===== src/rtl/ram_port_arbiter_if.sv =====
// Requester-side handshake and RAM-side bus of the shared message-buffer port.
// slave = arbiter view, master = requesters plus RAM view.
interface ram_port_arbiter_if #(
   parameter int NUM_REQ    = 4,
   parameter int ADDR_WIDTH = 8,
   parameter int DATA_WIDTH = 32
);
   logic [NUM_REQ-1:0]            req_valid;
   logic [NUM_REQ-1:0]            req_we;
   logic [NUM_REQ*ADDR_WIDTH-1:0] req_addr;
   logic [NUM_REQ*DATA_WIDTH-1:0] req_wdata;
   logic [NUM_REQ-1:0]            req_ready;
   logic [NUM_REQ-1:0]            rsp_valid;
   logic [DATA_WIDTH-1:0]         rsp_rdata;
   logic [ADDR_WIDTH-1:0]         ram_addr;
   logic [DATA_WIDTH-1:0]         ram_wdata;
   logic                          ram_cs;
   logic                          ram_we;
   logic                          ram_oe;
   logic [DATA_WIDTH-1:0]         ram_rdata;

   modport slave (
      input  req_valid, req_we, req_addr, req_wdata, ram_rdata,
      output req_ready, rsp_valid, rsp_rdata, ram_addr, ram_wdata, ram_cs, ram_we, ram_oe
   );

   modport master (
      output req_valid, req_we, req_addr, req_wdata, ram_rdata,
      input  req_ready, rsp_valid, rsp_rdata, ram_addr, ram_wdata, ram_cs, ram_we, ram_oe
   );
endinterface


===== src/rtl/ram_port_arbiter.sv =====
// Round-robin arbiter sharing one registered-read RAM port among NUM_REQ requesters.
// Writes take one RAM cycle; reads take two (address + output hold) plus a response cycle.
module ram_port_arbiter #(
   parameter int NUM_REQ    = 4,
   parameter int ADDR_WIDTH = 8,
   parameter int DATA_WIDTH = 32
) (
   input  logic                clk,
   input  logic                rst_n,
   ram_port_arbiter_if.slave   bus
);
   localparam int IDXW = $clog2(NUM_REQ);
   localparam int IW1  = IDXW + 1;

   typedef enum logic [1:0] {IDLE, WR, RD, RD_HOLD} state_e;

   state_e                                 state_q, state_d;
   logic [IDXW-1:0]                        rr_last_q, rr_last_d;
   logic [IDXW-1:0]                        win_q, win_d;
   logic [IDXW-1:0]                        gnt_idx;
   logic                                   gnt_found;
   logic [NUM_REQ-1:0][ADDR_WIDTH-1:0]     addr_a;
   logic [NUM_REQ-1:0][DATA_WIDTH-1:0]     wdata_a;
   logic [NUM_REQ-1:0]                     ready_d;
   logic [NUM_REQ-1:0]                     rsp_valid_q, rsp_valid_d;
   logic [DATA_WIDTH-1:0]                  rsp_rdata_q, rsp_rdata_d;
   logic [ADDR_WIDTH-1:0]                  ram_addr_q, ram_addr_d;
   logic [DATA_WIDTH-1:0]                  ram_wdata_q, ram_wdata_d;
   logic                                   cs_q, cs_d, we_q, we_d, oe_q, oe_d;

   assign addr_a  = bus.req_addr;
   assign wdata_a = bus.req_wdata;

   // Scan rr_last+1 .. rr_last+NUM_REQ with an explicit wrap so odd NUM_REQ works.
   always_comb begin : rr_pick
      logic [IW1-1:0] cand;
      gnt_found = 1'b0;
      gnt_idx   = '0;
      cand      = '0;
      for (int k = 1; k <= NUM_REQ; k++) begin
         cand = {1'b0, rr_last_q} + IW1'(k);
         if (cand >= IW1'(NUM_REQ)) cand = cand - IW1'(NUM_REQ);
         if (!gnt_found && bus.req_valid[cand[IDXW-1:0]]) begin
            gnt_found = 1'b1;
            gnt_idx   = cand[IDXW-1:0];
         end
      end
   end

   always_ff @(posedge clk or negedge rst_n) begin
      if (!rst_n) state_q <= IDLE;
      else        state_q <= state_d;
   end

   always_comb begin
      state_d     = state_q;
      rr_last_d   = rr_last_q;
      win_d       = win_q;
      ready_d     = '0;
      rsp_valid_d = '0;
      rsp_rdata_d = rsp_rdata_q;
      ram_addr_d  = ram_addr_q;
      ram_wdata_d = ram_wdata_q;
      cs_d        = 1'b0;
      we_d        = 1'b0;
      oe_d        = 1'b0;
      case (state_q)
         IDLE: begin
            if (gnt_found) begin
               ready_d[gnt_idx] = 1'b1;
               rr_last_d        = gnt_idx;
               win_d            = gnt_idx;
               ram_addr_d       = addr_a[gnt_idx];
               ram_wdata_d      = wdata_a[gnt_idx];
               cs_d             = 1'b1;
               we_d             = bus.req_we[gnt_idx];
               oe_d             = !bus.req_we[gnt_idx];
               state_d          = bus.req_we[gnt_idx] ? WR : RD;
            end
         end
         WR: state_d = IDLE;
         RD: begin
            // Keep cs/oe asserted through RD_HOLD so the RAM keeps driving its output.
            cs_d    = 1'b1;
            oe_d    = 1'b1;
            state_d = RD_HOLD;
         end
         RD_HOLD: begin
            rsp_rdata_d        = bus.ram_rdata;
            rsp_valid_d[win_q] = 1'b1;
            state_d            = IDLE;
         end
         default: state_d = IDLE;
      endcase
   end

   always_ff @(posedge clk or negedge rst_n) begin
      if (!rst_n) begin
         rr_last_q   <= IDXW'(NUM_REQ - 1);
         win_q       <= '0;
         rsp_valid_q <= '0;
         rsp_rdata_q <= '0;
         ram_addr_q  <= '0;
         ram_wdata_q <= '0;
         cs_q        <= 1'b0;
         we_q        <= 1'b0;
         oe_q        <= 1'b0;
      end else begin
         rr_last_q   <= rr_last_d;
         win_q       <= win_d;
         rsp_valid_q <= rsp_valid_d;
         rsp_rdata_q <= rsp_rdata_d;
         ram_addr_q  <= ram_addr_d;
         ram_wdata_q <= ram_wdata_d;
         cs_q        <= cs_d;
         we_q        <= we_d;
         oe_q        <= oe_d;
      end
   end

   assign bus.req_ready = ready_d;
   assign bus.rsp_valid = rsp_valid_q;
   assign bus.rsp_rdata = rsp_rdata_q;
   assign bus.ram_addr  = ram_addr_q;
   assign bus.ram_wdata = ram_wdata_q;
   assign bus.ram_cs    = cs_q;
   assign bus.ram_we    = we_q;
   assign bus.ram_oe    = oe_q;
endmodule

===== src/flat_wrapper.sv =====
// flat-port wrapper written by rule: the top's interface ports become plain ports
module ram_port_arbiter_flat 
#(
   parameter int NUM_REQ    = 4,
   parameter int ADDR_WIDTH = 8,
   parameter int DATA_WIDTH = 32
)
  (clk, rst_n, bus_req_valid, bus_req_we, bus_req_addr, bus_req_wdata, bus_ram_rdata, bus_req_ready, bus_rsp_valid, bus_rsp_rdata, bus_ram_addr, bus_ram_wdata, bus_ram_cs, bus_ram_we, bus_ram_oe);
  ram_port_arbiter_if #(.NUM_REQ(NUM_REQ), .ADDR_WIDTH(ADDR_WIDTH), .DATA_WIDTH(DATA_WIDTH)) bus_i ();
  input  logic clk;
  input  logic rst_n;
  input wire logic [$bits(bus_i.req_valid)-1:0] bus_req_valid;
  input wire logic [$bits(bus_i.req_we)-1:0] bus_req_we;
  input wire logic [$bits(bus_i.req_addr)-1:0] bus_req_addr;
  input wire logic [$bits(bus_i.req_wdata)-1:0] bus_req_wdata;
  input wire logic [$bits(bus_i.ram_rdata)-1:0] bus_ram_rdata;
  output wire logic [$bits(bus_i.req_ready)-1:0] bus_req_ready;
  output wire logic [$bits(bus_i.rsp_valid)-1:0] bus_rsp_valid;
  output wire logic [$bits(bus_i.rsp_rdata)-1:0] bus_rsp_rdata;
  output wire logic [$bits(bus_i.ram_addr)-1:0] bus_ram_addr;
  output wire logic [$bits(bus_i.ram_wdata)-1:0] bus_ram_wdata;
  output wire logic [$bits(bus_i.ram_cs)-1:0] bus_ram_cs;
  output wire logic [$bits(bus_i.ram_we)-1:0] bus_ram_we;
  output wire logic [$bits(bus_i.ram_oe)-1:0] bus_ram_oe;
  assign bus_i.req_valid = bus_req_valid;
  assign bus_i.req_we = bus_req_we;
  assign bus_i.req_addr = bus_req_addr;
  assign bus_i.req_wdata = bus_req_wdata;
  assign bus_i.ram_rdata = bus_ram_rdata;
  assign bus_req_ready = bus_i.req_ready;
  assign bus_rsp_valid = bus_i.rsp_valid;
  assign bus_rsp_rdata = bus_i.rsp_rdata;
  assign bus_ram_addr = bus_i.ram_addr;
  assign bus_ram_wdata = bus_i.ram_wdata;
  assign bus_ram_cs = bus_i.ram_cs;
  assign bus_ram_we = bus_i.ram_we;
  assign bus_ram_oe = bus_i.ram_oe;
  ram_port_arbiter #(.NUM_REQ(NUM_REQ), .ADDR_WIDTH(ADDR_WIDTH), .DATA_WIDTH(DATA_WIDTH)) u_core (.clk(clk), .rst_n(rst_n), .bus(bus_i));
endmodule

===== config.mk =====
export PLATFORM = ihp-sg13g2
export DESIGN_NAME = ram_port_arbiter_flat
export DESIGN_NICKNAME = d
export VERILOG_FILES = /design/src/rtl/ram_port_arbiter_if.sv /design/src/rtl/ram_port_arbiter.sv /design/src/flat_wrapper.sv
export SDC_FILE = /design/constraint.sdc
export NUM_CORES = 1
export LEC_CHECK = 0
export BUFFER_PORTS_ARGS = -buffer_cell sg13g2_buf_4
export CAP_MARGIN = 20
export CELL_PAD_IN_SITES_DETAIL_PLACEMENT = 1
export CELL_PAD_IN_SITES_GLOBAL_PLACEMENT = 1
export CORE_MARGIN = 22
export CORE_UTILIZATION = 37
export CTS_CLUSTER_SIZE = 7
export DETAILED_ROUTE_END_ITERATION = 10
export GPL_TIMING_DRIVEN = 0
export PLACE_DENSITY = 0.87
export SLEW_MARGIN = 20
export SYNTH_ARGS = -nofsm -noshare
export SYNTH_HDL_FRONTEND = slang
export SYNTH_SLANG_ARGS = --single-unit

===== constraint.sdc =====
create_clock -name clk -period 1.35 [get_ports clk]
set_input_delay 0.27 -clock clk [delete_from_list [all_inputs] [get_ports clk]]
set_output_delay 0.27 -clock clk [all_outputs]
set_load 0.01 [all_outputs]

===== ihp-sg13g2_excerpts/config.mk =====
# From ihp-sg13g2/config.mk (excerpt)
# The design's config.mk overrides what is set with ?=.
export DONT_USE_CELLS += \
sg13g2_lgcp_1 \
sg13g2_sighold \
sg13g2_slgcp_1 \
sg13g2_dfrbp_2
export IO_PLACER_V ?= Metal2
export IO_PLACER_H ?= Metal3
export CORE_MARGIN ?= 17.5
export PLACE_DENSITY ?= 0.65
export MIN_ROUTING_LAYER    ?= Metal2
export MAX_ROUTING_LAYER    ?= Metal5

===== ihp-sg13g2_excerpts/tech.lef =====
# From ihp-sg13g2/lef/sg13g2_tech.lef (excerpt)
LAYER Metal1
  TYPE ROUTING ;
  DIRECTION HORIZONTAL ;
  PITCH 0.42 ;
  WIDTH 0.16 ;
END Metal1
LAYER Metal2
  TYPE ROUTING ;
  DIRECTION VERTICAL ;
  PITCH 0.48 ;
  WIDTH 0.20 ;
END Metal2
LAYER Metal3
  TYPE ROUTING ;
  DIRECTION HORIZONTAL ;
  PITCH 0.42 ;
  WIDTH 0.20 ;
END Metal3
LAYER Metal4
  TYPE ROUTING ;
  DIRECTION VERTICAL ;
  PITCH 0.48 ;
  WIDTH 0.20 ;
END Metal4
LAYER Metal5
  TYPE ROUTING ;
  DIRECTION HORIZONTAL ;
  PITCH 0.42 ;
  WIDTH 0.20 ;
END Metal5
# From ihp-sg13g2/lef/sg13g2_stdcell.lef (excerpt)
SITE CoreSite
  CLASS CORE ;
  SIZE 0.48 BY 3.78 ;
END CoreSite

===== ihp-sg13g2_excerpts/setRC.tcl =====
# From ihp-sg13g2/setRC.tcl (excerpt)
# Resistance in kohm and capacitance in pF, per um of wire. Final timing uses extracted values instead.
set_layer_rc -layer Metal2 -resistance 2.53519E-03 -capacitance 1.69121E-04
set_layer_rc -layer Metal3 -resistance 1.54329E-03 -capacitance 1.82832E-04
set_layer_rc -layer Metal4 -resistance 6.31424E-04 -capacitance 1.66454E-04
set_layer_rc -layer Metal5 -resistance 6.84051E-04 -capacitance 8.57431E-05
set_wire_rc -signal -resistance 2.07259E-03 -capacitance 1.73072E-04
set_wire_rc -clock -resistance 2.48603E-03 -capacitance 1.44812E-04

===== ihp-sg13g2_excerpts/cells.lib =====
/* Parts of the Liberty data used for synthesis and timing (excerpt, values as in the source). It
   holds, for a selection of cell families, the type with the most instances after synthesis of run
   1. It also covers part of the worst setup path after synthesis of run 1. Some of that path's arcs
   have their delay table, with only the index points near the path's slews and loads. Where several
   tables fit an arc's edges, the slowest sets its delay; tables that set no delay on this path are
   left out. Further tables are examples, with their first few index points only. Other cells,
   attributes and tables are omitted. */
/* ihp-sg13g2/lib/sg13g2_stdcell_typ_1p20V_25C.lib */
library (sg13g2_stdcell_typ_1p20V_25C) {
  delay_model : table_lookup;
  capacitive_load_unit (1,pf);
  leakage_power_unit : "1pW";
  time_unit : "1ns";
  voltage_unit : "1V";
  input_threshold_pct_fall : 50;
  input_threshold_pct_rise : 50;
  nom_temperature : 25;
  nom_voltage : 1.2;
  output_threshold_pct_fall : 50;
  output_threshold_pct_rise : 50;
  slew_lower_threshold_pct_fall : 20;
  slew_lower_threshold_pct_rise : 20;
  slew_upper_threshold_pct_fall : 80;
  slew_upper_threshold_pct_rise : 80;
  operating_conditions (sg13g2_stdcell_typ_1p20V_25C) {
    process : 1;
    temperature : 25;
    voltage : 1.2;
  }
  lu_table_template (TIMING_DELAY_7x7ds1) {
    variable_1 : input_net_transition;
    variable_2 : total_output_net_capacitance;
  }
  power_lut_template (passive_POWER_7x1ds1) {
    variable_1 : input_transition_time;
  }
  cell (sg13g2_a21o_1) {
    area : 12.7008;
    pin (X) {
      direction : "output";
      function : "((A1*A2)+B1)";
      max_capacitance : 0.3;
      timing () {
        related_pin : "A2";
        timing_sense : positive_unate;
        timing_type : combinational;
        when : "!B1";
        cell_fall (TIMING_DELAY_7x7ds1) {
          index_1 ("0.0186, 0.0966");
          index_2 ("0.001, 0.0234");
          values ( \
            "0.100553, 0.165033", \
            "0.131804, 0.196942" \
          );
        }
      }
    }
    pin (A1) {
      direction : "input";
      capacitance : 0.00271758;
    }
    pin (A2) {
      direction : "input";
      capacitance : 0.00280734;
    }
    pin (B1) {
      direction : "input";
      capacitance : 0.00263163;
    }
  }
  cell (sg13g2_a21oi_2) {
    area : 14.5152;
    pin (Y) {
      direction : "output";
      function : "!((A1*A2)+B1)";
      max_capacitance : 0.6;
      timing () {
        related_pin : "A2";
        timing_sense : negative_unate;
        timing_type : combinational;
        cell_rise (TIMING_DELAY_7x7ds1) {
          index_1 ("0.0186, 0.0966, 0.174");
          index_2 ("0.001, 0.0468, 0.078");
          values ( \
            "0.0509954, 0.185723, 0.276053", \
            "0.0785486, 0.218856, 0.309313", \
            "0.0945351, 0.246691, 0.338073" \
          );
        }
      }
    }
    pin (A1) {
      direction : "input";
      capacitance : 0.00581304;
    }
    pin (A2) {
      direction : "input";
      capacitance : 0.00608028;
    }
    pin (B1) {
      direction : "input";
      capacitance : 0.00564011;
    }
  }
  cell (sg13g2_a221oi_1) {
    area : 14.5152;
    cell_leakage_power : 157.856;
    pin (Y) {
      direction : "output";
      function : "!((A1*A2)+(B1*B2)+C1)";
      max_capacitance : 0.3;
    }
    pin (A1) {
      direction : "input";
      capacitance : 0.00296655;
    }
    pin (A2) {
      direction : "input";
      capacitance : 0.00300247;
    }
    pin (B1) {
      direction : "input";
      capacitance : 0.00292453;
    }
    pin (B2) {
      direction : "input";
      capacitance : 0.00302059;
    }
    pin (C1) {
      direction : "input";
      capacitance : 0.0028559;
    }
  }
  cell (sg13g2_and2_1) {
    area : 9.072;
    pin (X) {
      direction : "output";
      function : "(A*B)";
      max_capacitance : 0.3;
      timing () {
        related_pin : "B";
        timing_sense : positive_unate;
        timing_type : combinational;
        cell_rise (TIMING_DELAY_7x7ds1) {
          index_1 ("0.0186, 0.0966");
          index_2 ("0.001, 0.0234, 0.039");
          values ( \
            "0.0708644, 0.139707, 0.183297", \
            "0.101782, 0.171414, 0.21506" \
          );
        }
      }
    }
    pin (A) {
      direction : "input";
      capacitance : 0.00254256;
    }
    pin (B) {
      direction : "input";
      capacitance : 0.00253612;
    }
  }
  cell (sg13g2_buf_8) {
    area : 23.5872;
    pin (X) {
      direction : "output";
      function : "A";
      max_capacitance : 2.4;
      timing () {
        related_pin : "A";
        timing_sense : positive_unate;
        timing_type : combinational;
        cell_fall (TIMING_DELAY_7x7ds1) {
          index_1 ("0.0186, 0.0966");
          index_2 ("0.001, 0.1872");
          values ( \
            "0.0630408, 0.128584", \
            "0.100198, 0.166951" \
          );
        }
      }
    }
    pin (A) {
      direction : "input";
      capacitance : 0.00856578;
    }
  }
  cell (sg13g2_dfrbpq_1) {
    area : 48.9888;
    cell_leakage_power : 510.516;
    pin (Q) {
      direction : "output";
      function : "IQ";
      max_capacitance : 0.3;
    }
    pin (CLK) {
      direction : "input";
      capacitance : 0.00276968;
      internal_power () {
        rise_power (passive_POWER_7x1ds1) {
          index_1 ("0.0186, 0.0966, 0.174");
          values ( \
            "0.0110468, 0.0106605, 0.0106869" \
          );
        }
      }
    }
    pin (D) {
      direction : "input";
      capacitance : 0.00141962;
    }
    pin (RESET_B) {
      direction : "input";
      capacitance : 0.00508666;
    }
    ff (IQ,IQN) {
      clear : "RESET_B'";
      clocked_on : "CLK";
      next_state : "D";
    }
  }
  cell (sg13g2_inv_1) {
    area : 5.4432;
    cell_leakage_power : 63.0032;
    pin (Y) {
      direction : "output";
      function : "!(A)";
      max_capacitance : 0.3;
    }
    pin (A) {
      direction : "input";
      capacitance : 0.00286745;
    }
  }
  cell (sg13g2_mux2_1) {
    area : 18.144;
    cell_leakage_power : 246.339;
    pin (X) {
      direction : "output";
      function : "(!S*A0)+(S*A1)";
      max_capacitance : 0.3;
    }
    pin (A0) {
      direction : "input";
      capacitance : 0.00278055;
    }
    pin (A1) {
      direction : "input";
      capacitance : 0.00288461;
    }
    pin (S) {
      direction : "input";
      capacitance : 0.00505031;
    }
  }
  cell (sg13g2_nand3_1) {
    area : 9.072;
    cell_leakage_power : 87.1848;
    pin (Y) {
      direction : "output";
      function : "!(A*B*C)";
      max_capacitance : 0.3;
    }
    pin (A) {
      direction : "input";
      capacitance : 0.00287977;
    }
    pin (B) {
      direction : "input";
      capacitance : 0.00300949;
    }
    pin (C) {
      direction : "input";
      capacitance : 0.00297917;
    }
  }
  cell (sg13g2_or2_1) {
    area : 9.072;
    pin (X) {
      direction : "output";
      function : "(A+B)";
      max_capacitance : 0.3;
      timing () {
        related_pin : "B";
        timing_sense : positive_unate;
        timing_type : combinational;
        cell_fall (TIMING_DELAY_7x7ds1) {
          index_1 ("0.0186, 0.0966, 0.174");
          index_2 ("0.001, 0.0234");
          values ( \
            "0.0860163, 0.150795", \
            "0.117977, 0.183621", \
            "0.140645, 0.207804" \
          );
        }
      }
    }
    pin (A) {
      direction : "input";
      capacitance : 0.00246875;
    }
    pin (B) {
      direction : "input";
      capacitance : 0.00229712;
    }
  }
}

Word-level counts from Yosys, hierarchy flattened
Index checks and enable logic that the tools add are counted.
{"block": "word_totals", "register_bits": 85, "input_bits": 202, "output_inout_bits": 83, "word_cells": 88}
{"block": "op_classes", "magnitude_cmp": 12, "mux": 42, "eq_ne": 4, "add_sub_neg": 8, "n_reduce_logical": 12}
{"cell": "binary-select mux 32 bit (select 2 bit)", "count": 1}
{"cell": "two-way mux 32 bit", "count": 1}
{"cell": "two-way mux 2 bit", "count": 10}
{"cell": "less-than comparator 2 x 3 -> 1 bit (second input constant)", "count": 6}
{"cell": "binary-select mux 8 bit (select 2 bit)", "count": 1}
{"cell": "two-way mux 1 bit", "count": 15}
{"cell": "greater-or-equal comparator 3 bit (second input constant)", "count": 4}
{"cell": "two-way mux 4 bit", "count": 3}
{"cell": "binary-select mux 1 bit (select 2 bit)", "count": 5}
{"cell": "two-way mux 8 bit", "count": 1}
{"cell": "subtractor 2 x 1 -> 2 bit (second input constant)", "count": 4}
{"cell": "adder 2 x 2 -> 3 bit (second input constant)", "count": 2}
{"cell": "case mux 2 bit (3 select lines)", "count": 1}
{"cell": "logical AND 1 bit", "count": 5}
{"cell": "demux 1 bit (select 2 bit)", "count": 2}
{"cell": "equality test 2 bit (second input constant)", "count": 2}
{"cell": "greater-or-equal comparator 2 x 1 -> 1 bit (second input constant)", "count": 2}
{"cell": "logical NOT 1 bit", "count": 4}
{"cell": "case mux 1 bit (2 select lines)", "count": 2}
{"cell": "adder 2 x 1 -> 3 bit (second input constant)", "count": 1}
{"cell": "adder 2 x 3 -> 3 bit (second input constant)", "count": 1}
{"cell": "equality test 2 x 1 -> 1 bit (second input constant)", "count": 1}
{"cell": "logical NOT 2 bit", "count": 1}
{"cell": "!= test 2 x 1 -> 1 bit (second input constant)", "count": 1}
{"cell": "2 further kinds", "count": 2}

Longest topological paths before layout
Gate-level depths: netlist of run 1.
{"block": "logic_depth", "word_depth": 21, "depth_mapped": 10}

Worst setup path after synthesis of run 1
Ideal clock, no wire load.
{"block": "synth_path", "kind": "in2out", "from": "in bus_req_valid[3]", "to": "out bus_req_ready[1]", "arrival_ns": 1.001, "path_stages": 8, "setup_slack_ns": 0.079, "cell_sequence": "buf_8 -> or2_1 -> buf_8 -> a21o_1 -> a21oi_2 -> buf_8 -> buf_8 -> and2_1"}
{"block": "synth_via", "elab_chain_len": 18, "elab_cells_between_ends": 29, "classes_between": "2 x order compare; 20 x mux; 7 x reduce/logical"}
{"item": "start: declaration", "line_no": "flat_wrapper.sv:12", "rtl": "input wire logic [$bits(bus_i.req_valid)-1:0] bus_req_valid;"}
{"item": "binary-select mux 1 bit (select 2 bit)", "line_no": "ram_port_arbiter.sv:43", "rtl": "if (!gnt_found && bus.req_valid[cand[IDXW-1:0]]) begin"}
{"item": "two-way mux 1 bit (not written as such)", "line_no": "ram_port_arbiter.sv:43"}
{"item": "two-way mux 1 bit", "line_no": "ram_port_arbiter.sv:43"}
{"item": "logical NOT 1 bit", "line_no": "ram_port_arbiter.sv:43"}
{"item": "logical AND 1 bit", "line_no": "ram_port_arbiter.sv:43"}
{"item": "two-way mux 1 bit", "line_no": "ram_port_arbiter.sv:43"}
{"item": "logical NOT 1 bit", "line_no": "ram_port_arbiter.sv:43"}
{"item": "logical AND 1 bit", "line_no": "ram_port_arbiter.sv:43"}
{"item": "[... 2 more ...]"}
{"item": "logical AND 1 bit", "line_no": "ram_port_arbiter.sv:43"}
{"item": "two-way mux 2 bit", "line_no": "ram_port_arbiter.sv:43"}
{"item": "less-than comparator 2 x 3 -> 1 bit (not written as such) / greater-or-equal comparator 2 x 1 -> 1 bit (equally long branches)", "line_no": "ram_port_arbiter.sv:70", "rtl": "ready_d[gnt_idx] = 1'b1;"}
{"item": "logical AND 1 bit (not written as such)", "line_no": "ram_port_arbiter.sv:70"}
{"item": "two-way mux 1 bit (not written as such)", "line_no": "ram_port_arbiter.sv:70"}
{"item": "demux 1 bit (select 2 bit)", "line_no": "ram_port_arbiter.sv:70"}
{"item": "two-way mux 4 bit *", "line_no": "ram_port_arbiter.sv:69", "rtl": "if (gnt_found) begin"}
{"item": "two-way mux 4 bit *", "line_no": "ram_port_arbiter.sv:67", "rtl": "case (state_q)"}
{"item": "end: declaration", "line_no": "flat_wrapper.sv:17", "rtl": "output wire logic [$bits(bus_i.req_ready)-1:0] bus_req_ready;"}
Mark *: on every way between the ends. The rest lies on a longest branch, timed or not. The select of a mux whose other input is x is not followed.

Worst setup path after layout of run 1
{"block": "layout_path", "from": "reg u_core.rr_last_q[0]", "to": "out bus_req_ready[1]"}
{"block": "layout_via", "elab_chain_len": 21, "elab_cells_between_ends": 45, "classes_between": "8 x add/sub; 6 x order compare; 24 x mux; 7 x reduce/logical"}
{"item": "start: declaration", "line_no": "ram_port_arbiter.sv:18", "rtl": "logic [IDXW-1:0] rr_last_q, rr_last_d;"}
{"item": "start signal: assignment", "line_no": "ram_port_arbiter.sv:99", "rtl": "rr_last_q <= IDXW'(NUM_REQ - 1);"}
{"item": "start signal: assignment", "line_no": "ram_port_arbiter.sv:109", "rtl": "rr_last_q <= rr_last_d;"}
{"item": "adder 2 x 1 -> 3 bit", "line_no": "ram_port_arbiter.sv:41", "rtl": "cand = {1'b0, rr_last_q} + IW1'(k);"}
{"item": "greater-or-equal comparator 3 bit / subtractor 2 x 1 -> 2 bit (equally long branches)", "line_no": "ram_port_arbiter.sv:42", "rtl": "if (cand >= IW1'(NUM_REQ)) cand = cand - IW1'(NUM_REQ);"}
{"item": "two-way mux 2 bit", "line_no": "ram_port_arbiter.sv:42"}
{"item": "binary-select mux 1 bit (select 2 bit)", "line_no": "ram_port_arbiter.sv:43"}
{"item": "two-way mux 1 bit (not written as such)", "line_no": "ram_port_arbiter.sv:43"}
{"item": "two-way mux 1 bit", "line_no": "ram_port_arbiter.sv:43"}
{"item": "logical NOT 1 bit", "line_no": "ram_port_arbiter.sv:43"}
{"item": "logical AND 1 bit", "line_no": "ram_port_arbiter.sv:43"}
{"item": "[... 5 more ...]"}
{"item": "logical AND 1 bit", "line_no": "ram_port_arbiter.sv:43"}
{"item": "two-way mux 2 bit", "line_no": "ram_port_arbiter.sv:43"}
{"item": "less-than comparator 2 x 3 -> 1 bit (not written as such) / greater-or-equal comparator 2 x 1 -> 1 bit (equally long branches)", "line_no": "ram_port_arbiter.sv:70"}
{"item": "logical AND 1 bit (not written as such)", "line_no": "ram_port_arbiter.sv:70"}
{"item": "two-way mux 1 bit (not written as such)", "line_no": "ram_port_arbiter.sv:70"}
{"item": "demux 1 bit (select 2 bit)", "line_no": "ram_port_arbiter.sv:70"}
{"item": "two-way mux 4 bit *", "line_no": "ram_port_arbiter.sv:69"}
{"item": "two-way mux 4 bit *", "line_no": "ram_port_arbiter.sv:67"}
Marked as above.

Use of the excerpt's cells after synthesis of run 1
{"cell_type": "dfrbpq_1", "count": 85, "area_um2": 4164.0}
{"cell_type": "mux2_1", "count": 75, "area_um2": 1360.8}
{"cell_type": "nand3_1", "count": 58, "area_um2": 526.2}
{"cell_type": "inv_1", "count": 50, "area_um2": 272.2}
{"cell_type": "a221oi_1", "count": 45, "area_um2": 653.2}
{"cell_type": "buf_8", "count": 20, "area_um2": 471.7}
{"cell_type": "a21o_1", "count": 6, "area_um2": 76.2}
{"cell_type": "and2_1", "count": 4, "area_um2": 36.3}
{"cell_type": "or2_1", "count": 3, "area_um2": 27.2}
{"cell_type": "a21oi_2", "count": 1, "area_um2": 14.5}
{"cell_type": "types not in the excerpt (16)", "count": 133, "area_um2": 1609.7}
{"cell_type": "total", "count": 480, "area_um2": 9212.0}

Cell delays on the worst setup path before layout of run 1
Ideal clock, no wire load.
{"block": "synth_launch", "kind": "in2out", "port_arrival_ns": 0.2700}
{"cell_type": "buf_8", "arc": "A->X", "edges": "fall->fall", "in_slew_ns": 0.0000, "load_cap_pF": 0.0189, "cell_delay_ns": 0.0604, "t_out_ns": 0.3304}
{"cell_type": "or2_1", "arc": "B->X", "edges": "fall->fall", "in_slew_ns": 0.0221, "load_cap_pF": 0.0084, "cell_delay_ns": 0.1089, "t_out_ns": 0.4394}
{"cell_type": "buf_8", "arc": "A->X", "edges": "fall->fall", "in_slew_ns": 0.0436, "load_cap_pF": 0.0228, "cell_delay_ns": 0.0827, "t_out_ns": 0.5220}
{"cell_type": "a21o_1", "arc": "A2->X", "edges": "fall->fall", "in_slew_ns": 0.0250, "load_cap_pF": 0.0060, "cell_delay_ns": 0.1175, "t_out_ns": 0.6395}
{"cell_type": "a21oi_2", "arc": "A2->Y", "edges": "fall->rise", "in_slew_ns": 0.0362, "load_cap_pF": 0.0114, "cell_delay_ns": 0.0880, "t_out_ns": 0.7275}
{"cell_type": "buf_8", "arc": "A->X", "edges": "rise->rise", "in_slew_ns": 0.0738, "load_cap_pF": 0.0362, "cell_delay_ns": 0.0965, "t_out_ns": 0.8240}
{"cell_type": "buf_8", "arc": "A->X", "edges": "rise->rise", "in_slew_ns": 0.0337, "load_cap_pF": 0.0300, "cell_delay_ns": 0.0746, "t_out_ns": 0.8986}
{"cell_type": "and2_1", "arc": "B->X", "edges": "rise->rise", "in_slew_ns": 0.0290, "load_cap_pF": 0.0100, "cell_delay_ns": 0.1027, "t_out_ns": 1.0013}
{"block": "synth_path_end", "arrival_ns": 1.0013, "required_time_ns": 1.0800, "setup_slack_ns": 0.0787}

==> results of run 1 <==
Yosys cell counts, drive strengths merged:
library cell and n:
dfrbpq 85, mux4 1, nor2 9, a21o 6, or2 3, and3 2
mux2 75, nand3 58, a221oi 45, inv 52, nand2 6, o21ai 28
a22oi 40, nand2b 1, nor3 4, a21oi 6, nor2b 2, and2 4
buf 53
worst max-delay path: stages, from the launching register on:
cell	delay, ps
dfrbpq_2	220
a21o_1	150
a21o_1	140
a21oi_2	100
buf_8	90
buf_16	60
buf_16	60
and2_2	100
buf_8	80
placed cells by master (no fill, tap or decap), types with 2 or more instances in the layout:
cell type / instances
a221oi_1: 45
buf_8: 34
nand2_2: 4
buf_2: 29
mux2_1: 74
and2_1: 3
nor3_1: 4
nand2_1: 2
inv_1: 61
and3_1: 2
a22oi_1: 40
dfrbpq_1: 82
buf_4: 283
buf_1: 62
nor2_1: 7
nand3_1: 58
nor2_2: 2
dfrbpq_2: 3
a21oi_2: 3
a21o_1: 6
a21oi_1: 3
buf_16: 47
o21ai_1: 28
or2_1: 3
cells by family after synthesis:
family | Yosys count
compound gates | 125
buf+inv | 105
simple gates | 89
flops | 85
mux | 76
final cells by class:
type,instances,share of cell area (%)
clock inverters,11,0.375
flip-flops and latches,85,26.1
inverters,52,1.82
multi-input cells,290,23.2
repair buffers,390,36.3
plain buffers,48,7.57
clock buffers,17,4.69
timing repair:
item                                    CTS  global route
resized for setup                       102            62
endpoints found under the setup margin   68            53
pin swaps                                36            42
setup buffers                            38            31
report_power, final:
group          internal, mW  switching, mW
Clock                  1.80          0.908
Combinational          4.80           3.37
Sequential             5.14          0.517
Total                  11.7           4.79
per-stage QoR:
step                hold slack, ps  setup slack [ps]  TNS (ps)
floorplan                      262              78.7         0
global placement               271             -91.3      -216
CTS                            128              -368    -10100
finish                         154              -231     -4220
detailed placement             288              -743    -28840
global route                   110              -328     -8420
worst max-delay path by stage:
stage | startpoint | endpoint | slack (ps) | depth (start not counted)
finish | u_core.rr_last_q[0] | bus_req_ready[1] | -230 | 8
global route | u_core.rr_last_q[0] | bus_req_ready[0] | -330 | 8
CTS | u_core.rr_last_q[0] | bus_req_ready[0] | -370 | 10
detailed placement | u_core.rr_last_q[0] | bus_req_ready[0] | -740 | 11
global placement | bus_req_valid[2] | bus_req_ready[1] | -90 | 9
floorplan | bus_req_valid[3] | bus_req_ready[1] | 80 | 8
state kept, by name, summed over array words and instances (netlist names):
register / cells
u_core.bus.ram_addr: 8
u_core.bus.ram_cs: 1
u_core.bus.ram_oe: 1
u_core.bus.ram_wdata: 32
u_core.bus.ram_we: 1
u_core.bus.rsp_rdata: 32
u_core.bus.rsp_valid: 4
u_core.rr_last_q: 2
u_core.state_q: 2
u_core.win_q: 2
metal layers:
metal / part of all wire [%] / global-route usage (%)
Metal2: 51 / 29.7
Metal3: 45 / 18.9
Metal5: 0.013 / 0
Metal4: 3.6 / 0.484
==> flow_summary.yaml, run 1 <==
route:
  drc: 0
  totalWireLength_um: 37900
  drt-initial-drc-count: 326
  via_per_inst: 6.31
  ant_nets: 0
  routedLengthmetal2_um: 19400
  wl_per_cell_um: 42.5
  dr_wl_metal3_um: 17100
  dr.pass1.iters: 5
  wl_metal4_um: 1370
  num_vias: 5636
synthesis:
  synth_xor_area_share_pct: 0
  syn-cell-area_mm2: 0.00921
  synthTopCellsByArea: "dfrbpq_1, mux2_1, a221oi_1"
  synth.net_count: 682
  synth_mux_area_share_pct: 15.2
  synth-seq-cells: 85
  synth_comb_area_leader: "compound AO/OA/AOI/OAI gates"
  syn_area_per_cell_um2: 19.2
  syn_inst: 480
  synth_cell_type_count: 26
  yosys.area.top_type_share_pct: 45.2
  synth_compound_area_share_pct: 16.0
  ys_seq_area_share_pct: 45.2
  synth-simple-area-share_pct: 8.63
  yosysWarningCount: 1
  synth_top_cell_by_area: "dfrbpq_1"
clock_tree:
  h-tree-depth: 4
  cts_buffers: 17
  cts_tree: "built"
  cts_buffer_depth: 2
  clkLatencyLatePin_ps: 300
  clockRootBuffer: "buf_8"
  clock_sinks: 85
  clk_pin_slew_ps: 30
  ctsHoldBuffers: 0
finish:
  final_cells: 893
  multi_input_area_mm2: 0.00371
  drive_above_1_share_pct: 45.9
  syn_to_final_growth_pct: 73.4
  fin_nets: 1086
  seq_area_mm2: 0.00417
  diodes: 0
  fill_cells: 1434
  post-route-util_pct: 65.5
  design_area_mm2: 0.0160
timing:
  worst_slack_ps: -231
  rsz0062_at_grt: "true"
  fanout_violations: 1
  min_period_ps: 1580
  finalHoldViolations: 0
  slew_headroom_pct: 89.3
  skew_ps: 12.1
  worst_pin_slew_ps: 268
  drv_slew: 0
  period_share_pct: 117
  max_freq_ghz: 0.632
  finalSetupViolCount: 40
floorplan:
  die-area_mm2: 0.0407
  start_util_pct: 37.8
  dieWidth_um: 202
  taps: 0
  ioPinCount: 285
  core_area_mm2: 0.0244
  fp.dieH_um: 202
  rows: 41
grt:
  overflow: 0
  grt_pass1_wl_um: 52600
  grt_usage_pct: 12.0
  antenna_found_initial: 0
  first_global_vias: 5894
  grt_max_degree: 17
worst_setup_path:
  reg2reg_depth: 11
  worstSetupPathType: "flip-flop to output port"
  worst_setup_path_end_kind: "output port"
  r2r_end: "u_core.bus.ram_oe"
  cp-start-kind: "flip-flop"
  rr_startpoint: "u_core.rr_last_q[0]"
  crit_required_ps: 1080
  rrSetupSlack_ps: -180
  path_max_fanout: 6
  worstPathArrival_ps: 1310
hold_path:
  holdPathStages: 2
  hold_path.class: "primary input to flip-flop"
  worstHoldEndpoint: "u_core.bus.rsp_rdata[22]"
  min_from: "bus_ram_rdata[22]"
outcome:
  violations: "fanout limit, setup timing"
  status: "finished with violations"
placement:
  hpwl_um: 30200
  placed_cell_area_mm2: 0.0137
  gp_congestion: 0.638
  place_inst: 820
  port_buffers: 282
power_and_ir_drop:
  p_total_mw: 16.5
  p_leak_nw: 628
  peakVddDrop_mv: 9.51
  powerDensity_mw_per_mm2: 1030
flow_run:
  drv_cap: 0
(Power assumes the default switching activity.)
==> run 2, diff against run 1 <==
Settings changed: CORE_UTILIZATION 37 to 40, GPL_TIMING_DRIVEN 0 to 1, PLACE_DENSITY 0.87 to 0.93.
Clock period 1.35 ns to 2 ns, I/O delays scaled along.
==> run 2 against run 1 <==
The run ends with fanout limit unresolved. Setup slack improved by 400 ps. Via count fell by 11%. Clock skew fell by 7.3 ps. Worst hold slack improved by 140 ps. Combinational power fell by 53%. Wire length fell by 15%. Non-clock buffer count fell by 69.
==> flow_summary.yaml, run 2 (synthesized netlist as in run 1, its figures left out) <==
worst_setup_path:
  rrSetupSlack_ps: 350
  worstPathArrival_ps: 1430
  rr_startpoint: "u_core.rr_last_q[0]"
  crit_required_ps: 1600
  r2r_end: "u_core.bus.ram_addr[5]"
  worstSetupPathType: "flip-flop to output port"
  reg2reg_depth: 8
  crit_end: "bus_req_ready[3]"
  worst_setup_path_end_kind: "output port"
  path_max_fanout: 7
  cp-start-kind: "flip-flop"
  startpoint: "u_core.rr_last_q[0]"
route:
  routedLengthmetal2_um: 16300
  dr_wl_metal3_um: 15300
  drc: 0
  drt-initial-drc-count: 304
  num_vias: 5002
  wl_per_cell_um: 38.9
  dr.pass1.iters: 4
  totalWireLength_um: 32100
  via_per_inst: 6.07
  wl_metal4_um: 535
  ant_nets: 0
timing:
  rsz0062_at_grt: "false"
  min_period_ps: 1830
  max_freq_ghz: 0.547
  drv_slew: 0
  finalHoldViolations: 0
  setup_tns_ps: 0
  skew_ps: 4.79
  slew_headroom_pct: 88.3
  worst_pin_slew_ps: 294
  finalSetupViolCount: 0
  period_share_pct: 91.4
  fanout_violations: 1
placement:
  hpwl_um: 27100
  placed_cell_area_mm2: 0.0129
  place_inst: 796
  gp_congestion: 0.658
  port_buffers: 284
grt:
  grt_usage_pct: 11.0
  grt_max_degree: 17
  grt_pass1_wl_um: 46100
  overflow: 0
  first_global_vias: 5496
  antenna_found_initial: 0
floorplan:
  dieWidth_um: 196
  taps: 0
  rows: 39
  core_area_mm2: 0.0224
  fp.dieH_um: 196
  die-area_mm2: 0.0383
  start_util_pct: 41.2
  ioPinCount: 285
finish:
  drive_above_1_share_pct: 37.9
  diodes: 0
  fill_cells: 1401
  post-route-util_pct: 61.3
  final_cells: 824
  syn_to_final_growth_pct: 48.7
  fin_nets: 1017
  layout_common_cells: "buf_4, dfrbpq_1, buf_1, mux2_1, inv_1"
  design_area_mm2: 0.0137
  final_common_cell: "buf_4"
power_and_ir_drop:
  p_leak_nw: 594
  peakVddDrop_mv: 18.2
  powerDensity_mw_per_mm2: 687
  p_total_mw: 9.41
clock_tree:
  clk_pin_slew_ps: 30
  ctsHoldBuffers: 0
  cts_buffer_depth: 2
  clockRootBuffer: "buf_8"
  clkLatencyLatePin_ps: 290
  postCtsSetupBuffers: 0
  cts_buffers: 17
  cts-resized-gates: 0
  clock_sinks: 85
  cts_tree: "built"
  h-tree-depth: 4
outcome:
  status: "finished with violations"
  violations: "fanout limit"
hold_path:
  hold_path.class: "flip-flop to flip-flop"
flow_run:
  drv_cap: 0
[run 2: cell types whose count changed in the layout (fill, tap and decap cells not counted), moves of 3 or more]
cell      before  now
dfrbpq_1      82   85
dfrbpq_2       3    0
buf_1         62   79
buf_16        47   16
buf_2         29    5
buf_8         34    2
[run 2: layout make-up]
| type | instances | area (um^2) | share of cell area, % |
|---|---|---|---|
| Clock inverter | 11 | 59.9 | 0.437 |
| Multi-Input combinational cell | 290 | 3670 | 26.8 |
| Sequential cell | 85 | 4160 | 30.4 |
| Clock buffer | 17 | 749 | 5.47 |
| Inverter | 52 | 287 | 2.09 |
| Timing Repair Buffer | 369 | 4760 | 34.8 |
[run 2: worst max-delay path, cell delays in order, from the launching register on]
cell and delay, ps:
dfrbpq_1 220, buf_1 150, nor2b_1 170, o21ai_1 100
nor2_1 250, and2_1 160, buf_4 90
[run 2: worst min path at each step]
stage	start	endpoint	cells after the start
after CTS	u_core.win_q[0]	u_core.bus.rsp_valid[2]	1
after global placement	u_core.win_q[1]	u_core.bus.rsp_valid[1]	1
after detailed placement	u_core.win_q[0]	u_core.bus.rsp_valid[0]	1
final	u_core.win_q[0]	u_core.bus.rsp_valid[2]	1
after global routing	bus_ram_rdata[12]	u_core.bus.rsp_rdata[12]	2
after floorplan	u_core.win_q[1]	u_core.bus.rsp_valid[1]	1
[run 2: where the power goes]
group,switching (mW),internal [mW]
Combinational,1.84,1.99
Sequential,0.330,3.46
Clock,0.571,1.21
Total,2.74,6.67
[run 2: per-stage QoR]
| step | setup slack (ps) | hold WS [ps] |
|---|---|---|
| 2_1_floorplan | 469 | 262 |
| 3_3_place_gp | 291 | 274 |
| 3_5_place_dp | 143 | 287 |
| 4_1_cts | 163 | 269 |
| 5_1_grt | 80.9 | 272 |
| 6_report | 172 | 293 |
[run 2: layer usage]
layer   vias to the layer above  share of wire (%)  global-route usage, %
Metal1                     2516                  -                      -
Metal2                     2393                 51                   26.2
Metal3                       93                 48                   18.4
Metal4                        0                1.7                  0.254
Metal5                        -                  0                      0
==> run 3, diff against run 2 <==
Settings changed: CORE_UTILIZATION 40 to 37, PLACE_DENSITY 0.93 to 0.87.
Clock period 2 ns to 1.9 ns, I/O delays scaled along.
==> run 3 against run 2 <==
The run still ends with fanout limit unresolved. Sequential power up 5%. Clock power rose by 6%. Final area grew 0.36%. Wire length is 1.0% lower. Worst hold slack worse by 17 ps. Clock-buffer cell count is the same. Critical path depth unchanged. Utilization decreased by 4.9 points. Setup slack better by 23 ps. Power up 5.5%. Final cell count grew 0.24%.
==> flow_summary.yaml, run 3 (synthesized netlist as in run 1, its figures left out) <==
outcome:
  status: "finished with violations"
  violations: "fanout limit"
clock_tree:
  clock_sinks: 85
  cts_buffer_depth: 2
  postCtsSetupBuffers: 0
  h-tree-depth: 4
  clockRootBuffer: "buf_8"
  clkLatencyLatePin_ps: 300
  clk_pin_slew_ps: 30
  cts_tree: "built"
  cts_buffers: 17
finish:
  syn_to_final_growth_pct: 49.2
  diodes: 0
  fill_cells: 1582
  drive_above_1_share_pct: 38.6
  design_area_mm2: 0.0137
  final_common_cell: "buf_4"
  layout_common_cells: "buf_4, dfrbpq_1, mux2_1, buf_1, inv_1"
  fin_nets: 1019
route:
  ant_nets: 0
  drt-initial-drc-count: 250
  routedLengthmetal2_um: 16100
  via_per_inst: 6.03
  dr_wl_metal3_um: 15200
  num_vias: 4982
  dr.pass1.iters: 4
  totalWireLength_um: 31800
  wl_per_cell_um: 38.4
  wl_metal4_um: 497
  drc: 0
worst_setup_path:
  slowest_delay_ps: 190
  rr_startpoint: "u_core.rr_last_q[0]"
  worstSetupPathType: "flip-flop to output port"
  cp-start-kind: "flip-flop"
  crit_path_cell_trace: "buf_1 -> nor2b_1 -> a221oi_1 -> nor2_2 -> and2_1 -> buf_4"
  critPathTopFamily: "simple AND/OR/NAND/NOR gates"
  rrSetupSlack_ps: 300
  startpoint: "u_core.rr_last_q[0]"
  crit_required_ps: 1520
  cpMaxStageDelayCell: "nor2_2"
  worst_setup_path_end_kind: "output port"
  worstPathArrival_ps: 1320
  path_max_fanout: 8
  crit_buf_inv: 2
floorplan:
  taps: 0
  fp.dieH_um: 202
  dieWidth_um: 202
  rows: 41
  die-area_mm2: 0.0407
  start_util_pct: 37.8
  core_area_mm2: 0.0244
  ioPinCount: 285
grt:
  first_global_vias: 5453
  grt_pass1_wl_um: 46700
  overflow: 0
  antenna_found_initial: 0
  grt_max_degree: 17
  grt_usage_pct: 10.3
timing:
  rsz0062_at_grt: "false"
  finalSetupViolCount: 0
  period_share_pct: 89.7
  max_freq_ghz: 0.587
  min_period_ps: 1700
  setup_tns_ps: 0
  skew_ps: 14.6
  finalHoldViolations: 0
  worst_pin_slew_ps: 267
  drv_slew: 0
  fanout_violations: 1
  slew_headroom_pct: 89.3
power_and_ir_drop:
  peakVddDrop_mv: 8.30
  powerDensity_mw_per_mm2: 722
  p_total_mw: 9.93
  p_leak_nw: 716
placement:
  placed_cell_area_mm2: 0.0129
  gp_congestion: 0.645
  hpwl_um: 26900
  port_buffers: 284
hold_path:
  hold_path.class: "primary input to flip-flop"
  min_from: "bus_ram_rdata[3]"
flow_run:
  drv_cap: 0
==> run 3: final timing paths <==
check / to / cells after the start
max in group asynchronous: u_core.bus.ram_wdata[9] / 3
worst min-delay path: u_core.bus.rsp_rdata[3] / 2
worst min register to register: u_core.bus.rsp_valid[2] / 1
worst max-delay path: bus_req_ready[3] / 6
min in group asynchronous: u_core.bus.rsp_rdata[5] / 1
worst max register to register: u_core.bus.ram_wdata[8] / 8
==> run 3: cell type report <==
cell class	count	area, um^2	share of cell area (%)
Timing Repair Buffer	371	4810	35.0
Sequential cell	85	4160	30.3
Multi-Input combinational cell	290	3680	26.7
Clock buffer	17	749	5.45
Inverter	52	287	2.09
Clock inverter	11	59.9	0.436
==> run 3: through the flow <==
| stage | hold WS (ps) | utilization, % | cells | worst slack [ps] |
|---|---|---|---|---|
| after floorplan | 262 | - | 480 | 409 |
| after global placement | 275 | 53.0 | 797 | 287 |
| after detailed placement | 278 | 53.0 | 797 | 182 |
| after CTS | 257 | 56.3 | 825 | 61.2 |
| after global routing | 229 | 56.3 | 826 | 52.9 |
| final | 276 | 56.3 | 826 | 195 |
==> run 3: per-layer routing <==
metal,track usage (%),up-vias,share of wire [%]
Metal1,-,2522,-
Metal2,25.2,2383,51
Metal3,17.0,77,48
Metal4,0,0,1.6
Metal5,0,-,0
==> run 3: power breakdown <==
part	internal [mW]	switching, mW	total, mW
clock	1.28	0.615	1.89
combinational	2.14	1.91	4.05
sequential	3.65	0.339	3.99
==> run 3: repair_timing <==
item | CTS | global route
hold buffers | 0 | 0
endpoints found under the setup margin | 0 | 1
resized for setup | 0 | 1
==> run 3: worst register-to-register path: cells and delay by family (launching register included) <==
family	cells	stage delay, ps
simple gates	1	100
buf+inv	3	570
mux	1	210
flops	1	180
compound gates	3	400
